## src/rtl/uart_tx_frame_ctrl.sv

```systemverilog
`default_nettype none
// ============================================================================
// Module   : uart_tx_frame_ctrl
// Brief    : UART transmit serialiser with runtime parity, 1/2 stop bits and
//            back-to-back frames; one clock per bit period.
// Revision : 1.0 - initial release
// ============================================================================
module uart_tx_frame_ctrl #(
    parameter int DATA_W    = 8,
    parameter int STOP_BITS = 1,
    parameter bit MSB_FIRST = 1'b0
) (
    input  logic              baud_rate_tx,
    input  logic              rst_n,
    input  logic              tx_enable,
    input  logic [DATA_W-1:0] tx_data,
    input  logic              parity_en,
    input  logic              parity_odd,
    output logic              tx_out,
    output logic              busy,
    output logic              load,
    output logic              shift,
    output logic              done
);

    localparam int CNT_W = $clog2(DATA_W);
    localparam logic [CNT_W-1:0] c_last_data = CNT_W'(DATA_W - 1);
    localparam logic [CNT_W-1:0] c_last_stop = CNT_W'(STOP_BITS - 1);
    localparam bit               c_one_stop  = (STOP_BITS == 1);
    localparam int               c_end_idx   = MSB_FIRST ? DATA_W - 1 : 0;

    typedef enum logic [2:0] {
        S_IDLE   = 3'd0,
        S_START  = 3'd1,
        S_DATA   = 3'd2,
        S_PARITY = 3'd3,
        S_STOP   = 3'd4
    } state_t;

    state_t              r_state;
    logic [CNT_W-1:0]    r_cnt;
    logic [DATA_W-1:0]   r_shreg;
    logic                r_par_en;
    logic                r_par_bit;

    logic [DATA_W-1:0]   w_shreg_next;
    logic [CNT_W-1:0]    w_cnt_inc;
    logic                w_end_bit;
    logic                w_start_frame;

    assign w_shreg_next = MSB_FIRST ? {r_shreg[DATA_W-2:0], 1'b0}
                                    : {1'b0, r_shreg[DATA_W-1:1]};
    assign w_end_bit    = r_shreg[c_end_idx];
    assign w_cnt_inc    = r_cnt + CNT_W'(1);

    // A request is honoured in IDLE and on the exit edge of the last stop bit.
    assign w_start_frame = tx_enable &&
                           ((r_state == S_IDLE) ||
                            ((r_state == S_STOP) && (r_cnt == c_last_stop)));

    always_ff @(posedge baud_rate_tx or negedge rst_n) begin
        if (!rst_n) begin
            r_state   <= S_IDLE;
            r_cnt     <= '0;
            r_shreg   <= '0;
            r_par_en  <= 1'b0;
            r_par_bit <= 1'b0;
            tx_out    <= 1'b1;
            busy      <= 1'b0;
            load      <= 1'b0;
            shift     <= 1'b0;
            done      <= 1'b0;
        end else begin
            load  <= 1'b0;
            shift <= 1'b0;
            done  <= 1'b0;
            if (w_start_frame) begin
                r_state   <= S_START;
                r_cnt     <= '0;
                r_shreg   <= tx_data;
                r_par_en  <= parity_en;
                r_par_bit <= (^tx_data) ^ parity_odd;
                tx_out    <= 1'b0;
                busy      <= 1'b1;
                load      <= 1'b1;
            end else begin
                case (r_state)
                    S_IDLE: begin
                        tx_out <= 1'b1;
                        busy   <= 1'b0;
                    end
                    S_START: begin
                        r_state <= S_DATA;
                        r_cnt   <= '0;
                        tx_out  <= w_end_bit;
                        r_shreg <= w_shreg_next;
                        shift   <= 1'b1;
                    end
                    S_DATA: begin
                        if (r_cnt == c_last_data) begin
                            r_cnt <= '0;
                            if (r_par_en) begin
                                r_state <= S_PARITY;
                                tx_out  <= r_par_bit;
                            end else begin
                                r_state <= S_STOP;
                                tx_out  <= 1'b1;
                                done    <= c_one_stop;
                            end
                        end else begin
                            r_cnt   <= w_cnt_inc;
                            tx_out  <= w_end_bit;
                            r_shreg <= w_shreg_next;
                            shift   <= 1'b1;
                        end
                    end
                    S_PARITY: begin
                        r_state <= S_STOP;
                        r_cnt   <= '0;
                        tx_out  <= 1'b1;
                        done    <= c_one_stop;
                    end
                    S_STOP: begin
                        tx_out <= 1'b1;
                        if (r_cnt == c_last_stop) begin
                            r_state <= S_IDLE;
                            r_cnt   <= '0;
                            busy    <= 1'b0;
                        end else begin
                            r_cnt <= w_cnt_inc;
                            done  <= (w_cnt_inc == c_last_stop);
                        end
                    end
                    default: begin
                        r_state <= S_IDLE;
                        r_cnt   <= '0;
                        tx_out  <= 1'b1;
                        busy    <= 1'b0;
                    end
                endcase
            end
        end
    end

endmodule
`default_nettype wire

```

## config.mk

```make
export PLATFORM = ihp-sg13g2
export DESIGN_NAME = uart_tx_frame_ctrl
export DESIGN_NICKNAME = d
export VERILOG_FILES = /design/src/rtl/uart_tx_frame_ctrl.sv
export SDC_FILE = /design/constraint.sdc
export NUM_CORES = 1
export LEC_CHECK = 0
export BUFFER_PORTS_ARGS = -buffer_cell sg13g2_buf_2
export CORE_MARGIN = 17
export CORE_UTILIZATION = 25
export CTS_BUF_LIST = sg13g2_buf_4 sg13g2_buf_8
export DETAILED_ROUTE_END_ITERATION = 8
export PLACE_DENSITY = 0.39
export SKIP_LAST_GASP = 1
export SYNTH_ARGS = -nofsm -noshare
export SYNTH_HDL_FRONTEND = slang
export SYNTH_SLANG_ARGS = --single-unit
```

## constraint.sdc

```tcl
create_clock -name baud_rate_tx -period 1.4 [get_ports baud_rate_tx]
set_input_delay 0.28 -clock baud_rate_tx [delete_from_list [all_inputs] [get_ports baud_rate_tx]]
set_output_delay 0.28 -clock baud_rate_tx [all_outputs]
set_load 0.02 [all_outputs]
```

==> results.toml, run 1 <==
[outcome]
run_status = "complete, no violations"

[floorplan]
coreArea_mm2 = 0.007679
die_h_um = 122.9
fp.dieArea_mm2 = 0.01511
tap_cells = 0
ios = 18
die_w_um = 122.9
rows = 23
start_util_pct = 25.76

[timing]
min_period_ns = 1.135
tightest_slew_ns = 0.2309
fin_ws_ns = 0.2651
period_share_pct = 81.06
fmax_mhz = 881.1
finalSetupTns_ns = 0
skew_ns = 0.003997
grt_setup_unrepaired = "false"
setup_viol = 0
timing.hold.ws_ns = 0.2563
drv_fanout = 0
finalHoldViolCount = 0
drv_slew = 0
relSlewSlack_pct = 90.79

[clock_tree]
hold_buffers = 0
clock_latency_ns = 0.19
cts_max_level = 2
post-cts-setup-buffers = 0
postCtsResizedCells = 0
clk_path_buf_depth = 2
root_buffer = "buf_4"
cts.sinks = 21
cts.clk_slew.worst_paths_ns = 0.04
cts_buffers = 5
tritoncts = "built"

[global_route]
grt-ovfl-total = 0
grt_pass1_vias = 829
use_metal3_pct = 4.885
antenna_found_initial = 0
grt_pass1_wl_mm = 5.292
use_metal2_pct = 8.663
grt_util_all_layers_pct = 3.262
grt-busiest-layer = "Metal2"
grt_max_degree = 9
gr-usage-metal4_pct = 0

[synthesis]
synth-seq-area-share_pct = 52.02
synth.area.top_cells = "dfrbpq_1, mux2_1, xnor2_1, o21ai_1, xor2_1"
syn-num-nets = 114
synth_cell_types = 27
synth_most_common_cell = "dfrbpq_1"
syn_inst = 101
synthFlopType = "dfrbpq_1"
synth_area_mm2 = 0.001978
yosys-top-cells-count = "dfrbpq_1, mux2_1, o21ai_1"
synth_top_area_share_pct = 52.02
ys_seq_elements = 21
yosysTopAreaCell = "dfrbpq_1"
yosysWarnings = 1
syn_avg_cell_area_um2 = 19.58

[worst_setup_path]
criticalPathCategory = "flip-flop to flip-flop"
critPathArrivalTime_ns = 1.21
slowest_delay_ns = 0.24
worstPathMaxFanout = 8
path_common_cell = "mux2_1"
crit_chain = "nor2b_2 > a21oi_2 > nor2_2 > mux2_1 > mux2_1"
cp.required_ns = 1.47
critPathBufInv = 0
startpoint_type = "flip-flop"
critPathTopFamily = "simple AND/OR/NAND/NOR gates"
startpoint = "r_state[1]$_DFFE_PN0P_"
crit_slowest_cell = "dfrbpq_1"
end_kind = "flip-flop"
rr_startpoint = "r_state[1]$_DFFE_PN0P_"

[place]
io_buffer_count = 17
dpl_cell_area_mm2 = 0.002130
hpwl_mm = 2.427
dp_slack_ns = 0.2842
place.gp.congestion = 0.4714

[power]
leakagePower_nw = 350.3
peakVddDrop_mv = 4.179
power_density_mw_per_mm2 = 1057

[cells_and_area]
n_antenna_cell = 0
num-fill-cells = 522
drive_gt1_share_pct = 21.71
fin_nets = 141
final_area_mm2 = 0.002219
syn2layout_area_growth_pct = 12.20

[detailed_routing]
wl_per_cell_um = 24.47
vias = 745
drc = 0
dr.pass1.iters = 4
drtIter0Drc = 19
antenna_left = 0
viasPerCell = 5.775
routed_wirelength_mm = 3.156

[hold_path]
hold_class = "input pin to flip-flop"
worstHoldStart = "tx_data[7]"

[flow_run]
maxCapViolations = 0
[power by group]
group          switching, mW  internal [mW]
clock network          0.137          0.138
registers              0.111           1.18
logic                  0.351          0.425
[registers in the layout, indices dropped and copies added, names as in the netlist]
register / flops
busy: 1
r_shreg: 8
r_state: 3
shift: 1
load: 1
tx_out: 1
r_par_en: 1
r_cnt: 3
r_par_bit: 1
done: 1
[path summary, 6_finish.rpt]
check | endpoint | slack, ns | cells past startpoint
hold / removal | r_shreg[7]$_DFFE_PN0P_ | 0.26 | 3
min in group asynchronous | busy$_DFFE_PN0P_ | 0.33 | 1
setup reg to reg | r_shreg[6]$_DFFE_PN0P_ | 0.27 | 5
setup / recovery | r_shreg[6]$_DFFE_PN0P_ | 0.27 | 5
hold reg to reg | r_shreg[7]$_DFFE_PN0P_ | 0.31 | 2
max in group asynchronous | r_shreg[5]$_DFFE_PN0P_ | 0.77 | 2
[metrics by stage]
step,utilization (%),power (mW),cells
after CTS,28.90,2.376,129
after floorplan,-,1.922,101
after global routing,28.90,2.499,129
after detailed placement,27.74,2.093,121
final,28.90,2.345,129
after global placement,27.74,2.097,121
[cell families after synthesis]
| kind of cell | count (synthesis) | share of synthesized area, % |
|---|---|---|
| multiplexers | 17 | 15.69 |
| flip-flops | 21 | 52.02 |
| buffers and inverters | 12 | 5.597 |
| XOR/XNOR | 11 | 8.074 |
| AND/OR/NAND/NOR | 23 | 9.817 |
| AO/OA/AOI/OAI | 17 | 8.799 |
[layout by cell type, fill, tap and decap left out, types with 3 or more instances in the layout]
master     n
mux2_1    16
nand3_1    3
xor2_1     4
a22oi_1    5
buf_4      5
buf_1      6
buf_2     18
xnor2_1    7
o21ai_1    9
dfrbpq_1  21
nor2_1     7
inv_1     10
nand2_1    5
[worst reg2reg max path, stage by stage, from the launching register on]
cell and delay [ns]:
dfrbpq_1 0.24, nor2b_2 0.17, a21oi_2 0.09, nor2_2 0.19
mux2_1 0.21, mux2_1 0.12
[routing by layer]
layer | routed length, um | vias up
Metal1 | - | 421
Metal2 | 1740 | 321
Metal3 | 1407 | 3
Metal4 | 7 | 0
Metal5 | 0 | -
[final cells by class]
class | count | area, um2 | area share [%]
clock buffers | 5 | 72.58 | 3.271
clock inverters | 3 | 16.33 | 0.7359
inverters | 8 | 56.25 | 2.535
multi-input cells | 68 | 838.3 | 37.78
flip-flops and latches | 21 | 1029 | 46.36
repair buffers | 24 | 206.8 | 9.321
No activity file was read; power rests on OpenSTA's default activity.
==> run 2: changes to the inputs <==
==> constraint.sdc (replaced) <==
create_clock -name baud_rate_tx -period 1.1 [get_ports baud_rate_tx]
set_input_delay 0.22 -clock baud_rate_tx [delete_from_list [all_inputs] [get_ports baud_rate_tx]]
set_output_delay 0.22 -clock baud_rate_tx [all_outputs]
set_load 0.02 [all_outputs]
==> run 2 against run 1 <==
Compared with the run above: die area unchanged; fmax rose by 8.8%; first-iteration DRC count grew to 3.2 times the previous value; routed wire length grew 6.7%; non-clock buffer count up 10; global-route usage increased by 0.066 points; sequential share of layout area shrank 2.2 points; worst hold slack worse by 0.062 ns; critical path type unchanged; largest cell class unchanged.
==> results.toml, run 2 (same netlist as run 1, synthesis figures left out) <==
[worst_setup_path]
cp.required_ns = 1.18
rr_startpoint = "r_cnt[1]$_DFFE_PN0P_"
worstPathMaxFanout = 5
r2r-end = "r_shreg[5]$_DFFE_PN0P_"
r2r_setup_slack_ns = 0.06
critPathArrivalTime_ns = 1.12
startpoint_type = "flip-flop"
worst-r2r-cell-count = 6
end_kind = "flip-flop"
criticalPathCategory = "flip-flop to flip-flop"

[timing]
drv_slew = 0
fmax_mhz = 959.0
relSlewSlack_pct = 90.30
skew_ns = 0.001968
fin_ws_ns = 0.05722
timing.hold.ws_ns = 0.1943
finalSetupTns_ns = 0
grt_setup_unrepaired = "false"
min_period_ns = 1.043
setup_viol = 0
finalHoldViolCount = 0
tightest_slew_ns = 0.2432
drv_fanout = 0
period_share_pct = 94.80

[hold_path]
worstHoldEndpoint = "r_shreg[7]$_DFFE_PN0P_"
worstHoldStart = "tx_data[7]"
hold_class = "input pin to flip-flop"
hold_depth = 3

[global_route]
grt_max_degree = 9
grt_util_all_layers_pct = 3.329
grt-ovfl-total = 0
grt_pass1_vias = 868
antenna_found_initial = 0
grt_pass1_wl_mm = 5.428

[power]
p_comb_share_pct = 36.5
seqPwrFrac_pct = 52.2
switching_share_pct = 25.55
clockPowerShare_pct = 11.4
p_sw_mw = 0.8033
p_int_mw = 2.340
peakVddDrop_mv = 6.615
leakagePower_nw = 340.6
power_density_mw_per_mm2 = 1347

[flow_run]
maxCapViolations = 0

[cells_and_area]
syn2layout_area_growth_pct = 17.98
final_cell_mix = "buf_2, dfrbpq_1, mux2_1"
top_regs = "r_shreg (8), r_cnt (3), r_state (3)"
largest_reg_flops = 8
num-fill-cells = 538
final_core_util_pct = 30.39
n_antenna_cell = 0
drive_gt1_share_pct = 25.18
fin_nets = 151
top_register = "r_shreg"
layout_commonest_cell = "buf_2"
stdcell_count = 139

[place]
place.gp.congestion = 0.4713
hpwl_mm = 2.546
dp_slack_ns = 0.02969
placedCellCount = 128
io_buffer_count = 17

[clock_tree]
tritoncts = "built"
cts.clk_slew.worst_paths_ns = 0.04
clock_latency_ns = 0.19
root_buffer = "buf_4"
clk_path_buf_depth = 2
cts_max_level = 2
hold_buffers = 0
cts_buffers = 5
cts.sinks = 21

[detailed_routing]
dr.pass1.iters = 4
antenna_left = 0
routed_wirelength_mm = 3.367
viasPerCell = 5.777
wl_per_cell_um = 24.22
drc = 0
vias = 803
drtIter0Drc = 60

[floorplan]
fp.dieArea_mm2 = 0.01511
coreArea_mm2 = 0.007679
ios = 18
die_h_um = 122.9
rows = 23
start_util_pct = 25.76
die_w_um = 122.9
tap_cells = 0

[outcome]
run_status = "complete, no violations"
## run 2: cell types whose count changed in the layout (fill, tap and decap cells not counted), sizes merged
cell and change:
buf +10
## run 2: metrics by stage
step,power [mW],cell area (um2)
floorplan,2.446,1978
global placement,2.710,2188
detailed placement,2.717,2188
CTS,3.082,2277
global route,3.343,2333
finish,3.144,2333
## run 2: critical path: stages (launching register included)
cell	delay, ns
dfrbpq_1	0.19
or2_1	0.12
o21ai_1	0.14
nand3_1	0.14
buf_8	0.12
buf_2	0.08
mux2_1	0.13
## run 2: area by class of cell
type | instances | area (um2) | share of cell area, %
Clock buffer | 5 | 72.58 | 3.110
Timing Repair Buffer | 34 | 319.3 | 13.69
Inverter | 8 | 56.25 | 2.411
Sequential cell | 21 | 1031 | 44.17
Clock inverter | 3 | 16.33 | 0.6998
Multi-Input combinational cell | 68 | 838.3 | 35.93
## run 2: worst max path at each step
stage	start	endpoint	slack, ns	cells past startpoint
floorplan	r_cnt[1]$_DFFE_PN0P_	r_par_en$_DFFE_PN0P_	0.09	6
global placement	r_cnt[2]$_DFFE_PN0P_	r_shreg[5]$_DFFE_PN0P_	0.04	6
detailed placement	r_state[1]$_DFFE_PN0P_	r_shreg[0]$_DFFE_PN0P_	0.03	5
CTS	r_state[1]$_DFFE_PN0P_	r_shreg[0]$_DFFE_PN0P_	0.01	5
global route	r_state[1]$_DFFE_PN0P_	r_state[0]$_DFFE_PN0P_	0.002	5
finish	r_cnt[1]$_DFFE_PN0P_	r_shreg[5]$_DFFE_PN0P_	0.06	6
## run 2: power by group through the flow
stage,clock (mW),combinational [mW],sequential [mW]
after floorplan,0,0.799,1.65
final,0.357,1.15,1.64
after CTS,0.369,1.07,1.65
after global routing,0.399,1.27,1.68
after detailed placement,0,1.06,1.66
after global placement,0,1.05,1.66
## run 2: what timing repair did
item,in CTS,in global routing
hold endpoints to repair,0,0
setup buffers,0,3
endpoints found under the setup margin,0,7
resized for setup,0,6
## run 2: layer usage
layer,vias to the layer above,global-route usage (%),routed length (um)
Metal1,437,-,-
Metal2,358,8.725,1838
Metal3,8,5.069,1489
Metal4,0,0,39
Metal5,-,0,0
==> run 3: changes to the inputs <==
--- a/config.mk
+++ b/config.mk
@@ -11,6 +11,7 @@
 export CTS_BUF_LIST = sg13g2_buf_4 sg13g2_buf_8
 export DETAILED_ROUTE_END_ITERATION = 8
 export PLACE_DENSITY = 0.39
+export RECOVER_POWER = 100
 export SKIP_LAST_GASP = 1
 export SYNTH_ARGS = -nofsm -noshare
 export SYNTH_HDL_FRONTEND = slang
==> constraint.sdc (replaced) <==
create_clock -name baud_rate_tx -period 1.1 [get_ports baud_rate_tx]
set_input_delay 0.22 -clock baud_rate_tx [delete_from_list [all_inputs] [get_ports baud_rate_tx]]
set_output_delay 0.22 -clock baud_rate_tx [all_outputs]
set_load 0.005 [all_outputs]
==> run 3 against run 2 <==
Compared with the run above: critical path depth unchanged; non-clock buffer count unchanged; design area decreased by 1.1%; worst hold slack barely moved; clock skew about the same; die area did not move; setup slack hardly changed; sequential share of layout area rose by 0.49 points; combinational power fell by 6%; global-route usage did not move; core utilization fell by 0.33 points; final cell count unchanged; largest cell class unchanged.
==> results.toml, run 3 (same netlist as run 1, synthesis figures left out) <==
[power]
peakVddDrop_mv = 6.610
seqPwrFrac_pct = 53.4
switching_share_pct = 24.59
clockPowerShare_pct = 11.6
p_sw_mw = 0.7553
p_comb_share_pct = 35.0
power_density_mw_per_mm2 = 1331
leakagePower_nw = 341.9
p_total_mw = 3.072
p_int_mw = 2.316

[worst_setup_path]
r2r_setup_slack_ns = 0.06
criticalPathCategory = "flip-flop to flip-flop"
end_kind = "flip-flop"
cp.required_ns = 1.18
startpoint_type = "flip-flop"
crit_chain = "or2_1 > o21ai_1 > nand3_1 > buf_8 > buf_1 > mux2_1"
critPathArrivalTime_ns = 1.12
crit_slowest_cell = "dfrbpq_1"
worstPathMaxFanout = 5
slowest_delay_ns = 0.19

[global_route]
gr-usage-metal4_pct = 0
use_metal3_pct = 5.069
grt_util_all_layers_pct = 3.329
grt-busiest-layer = "Metal2"
use_metal2_pct = 8.725
grt-ovfl-total = 0
antenna_found_initial = 0
grt_pass1_vias = 868
grt_pass1_wl_mm = 5.428
grt_max_degree = 9

[timing]
drv_fanout = 0
finalSetupTns_ns = 0
fin_ws_ns = 0.05678
skew_ns = 0.002076
tightest_slew_ns = 0.2426
period_share_pct = 94.84
grt_setup_unrepaired = "false"
relSlewSlack_pct = 90.32
drv_slew = 0
min_period_ns = 1.043
finalHoldViolCount = 0
setup_viol = 0
fmax_mhz = 958.6

[detailed_routing]
antenna_left = 0
vias = 798
wl_per_cell_um = 24.15
drc = 0
drtIter0Drc = 53
viasPerCell = 5.741
routed_wirelength_mm = 3.357
dr.pass1.iters = 4

[floorplan]
fp.dieArea_mm2 = 0.01511
rows = 23
die_w_um = 122.9
ios = 18
die_h_um = 122.9
tap_cells = 0
start_util_pct = 25.76
coreArea_mm2 = 0.007679

[clock_tree]
clk_path_buf_depth = 2
cts_max_level = 2
cts_buffers = 5
hold_buffers = 0
cts.sinks = 21
cts.clk_slew.worst_paths_ns = 0.04
root_buffer = "buf_4"
tritoncts = "built"
clock_latency_ns = 0.19

[cells_and_area]
multiInputGateArea_um2 = 838.3
top_register = "r_shreg"
top_regs = "r_shreg (8), r_cnt (3), r_state (3)"
syn2layout_area_growth_pct = 16.70
final_cell_mix = "dfrbpq_1, buf_1, mux2_1"
seq_area_mm2 = 0.001031
n_antenna_cell = 0
drive_gt1_share_pct = 19.42
largest_reg_flops = 8
fin_nets = 151
final_area_mm2 = 0.002308
final_core_util_pct = 30.06
num-fill-cells = 536
layout_commonest_cell = "dfrbpq_1"

[place]
io_buffer_count = 17
dpl_cell_area_mm2 = 0.002188
dp_slack_ns = 0.02969
place.gp.congestion = 0.4713
hpwl_mm = 2.546

[hold_path]
hold_class = "input pin to flip-flop"

[outcome]
run_status = "complete, no violations"

[flow_run]
maxCapViolations = 0
run 3: cell types whose count changed in the layout (fill, tap and decap cells not counted):
cell,change
buf_2,-8
buf_1,+8
inv_8,-1
inv_2,+1
run 3: layout make-up:
class | count | share of cell area, %
timing repair buffer | 34 | 13.21
multi-input combinational | 68 | 36.32
inverter | 8 | 1.965
clock inverter | 3 | 0.7075
sequential | 21 | 44.65
clock buffer | 5 | 3.145
run 3: power by group through the flow:
stage / clock, mW / sequential (mW) / combinational (mW)
after floorplan: 0 / 1.62 / 0.790
after global placement: 0 / 1.66 / 1.01
final: 0.357 / 1.64 / 1.08
after CTS: 0.369 / 1.65 / 1.03
after global routing: 0.399 / 1.67 / 1.20
after detailed placement: 0 / 1.66 / 1.02
run 3: repair_timing:
item / CTS / global route
setup buffers: 0 / 3
resized for setup: 0 / 6
endpoints found under the setup margin: 0 / 7
run 3: worst max-delay path, delay by kind of cell, from the launching register on:
family	cells	cell delay, ns
multiplexers	1	0.13
flip-flops	1	0.19
AO/OA/AOI/OAI	1	0.14
AND/OR/NAND/NOR	2	0.26
buffers and inverters	2	0.21
run 3: final timing paths:
path / start / to / cells past startpoint
worst min register to register: r_shreg[7]$_DFFE_PN0P_ / r_shreg[7]$_DFFE_PN0P_ / 2
max in group asynchronous: rst_n / tx_out$_DFF_PN1_ / 2
min in group asynchronous: rst_n / busy$_DFFE_PN0P_ / 1
worst max register to register: r_cnt[1]$_DFFE_PN0P_ / r_shreg[6]$_DFFE_PN0P_ / 6
worst max-delay path: r_cnt[1]$_DFFE_PN0P_ / r_shreg[6]$_DFFE_PN0P_ / 6
worst min-delay path: tx_data[7] / r_shreg[7]$_DFFE_PN0P_ / 3
run 3: layer usage:
metal	vias up	wire, um
Metal5	-	0
Metal4	0	39
Metal3	8	1478
Metal2	353	1840
Metal1	437	-
run 3: per-stage QoR:
| stage | std cells | hold slack, ns |
|---|---|---|
| floorplan | 101 | 0.2798 |
| global placement | 128 | 0.3109 |
| detailed placement | 128 | 0.3045 |
| CTS | 136 | 0.1866 |
| global route | 139 | 0.1893 |
| finish | 139 | 0.1942 |
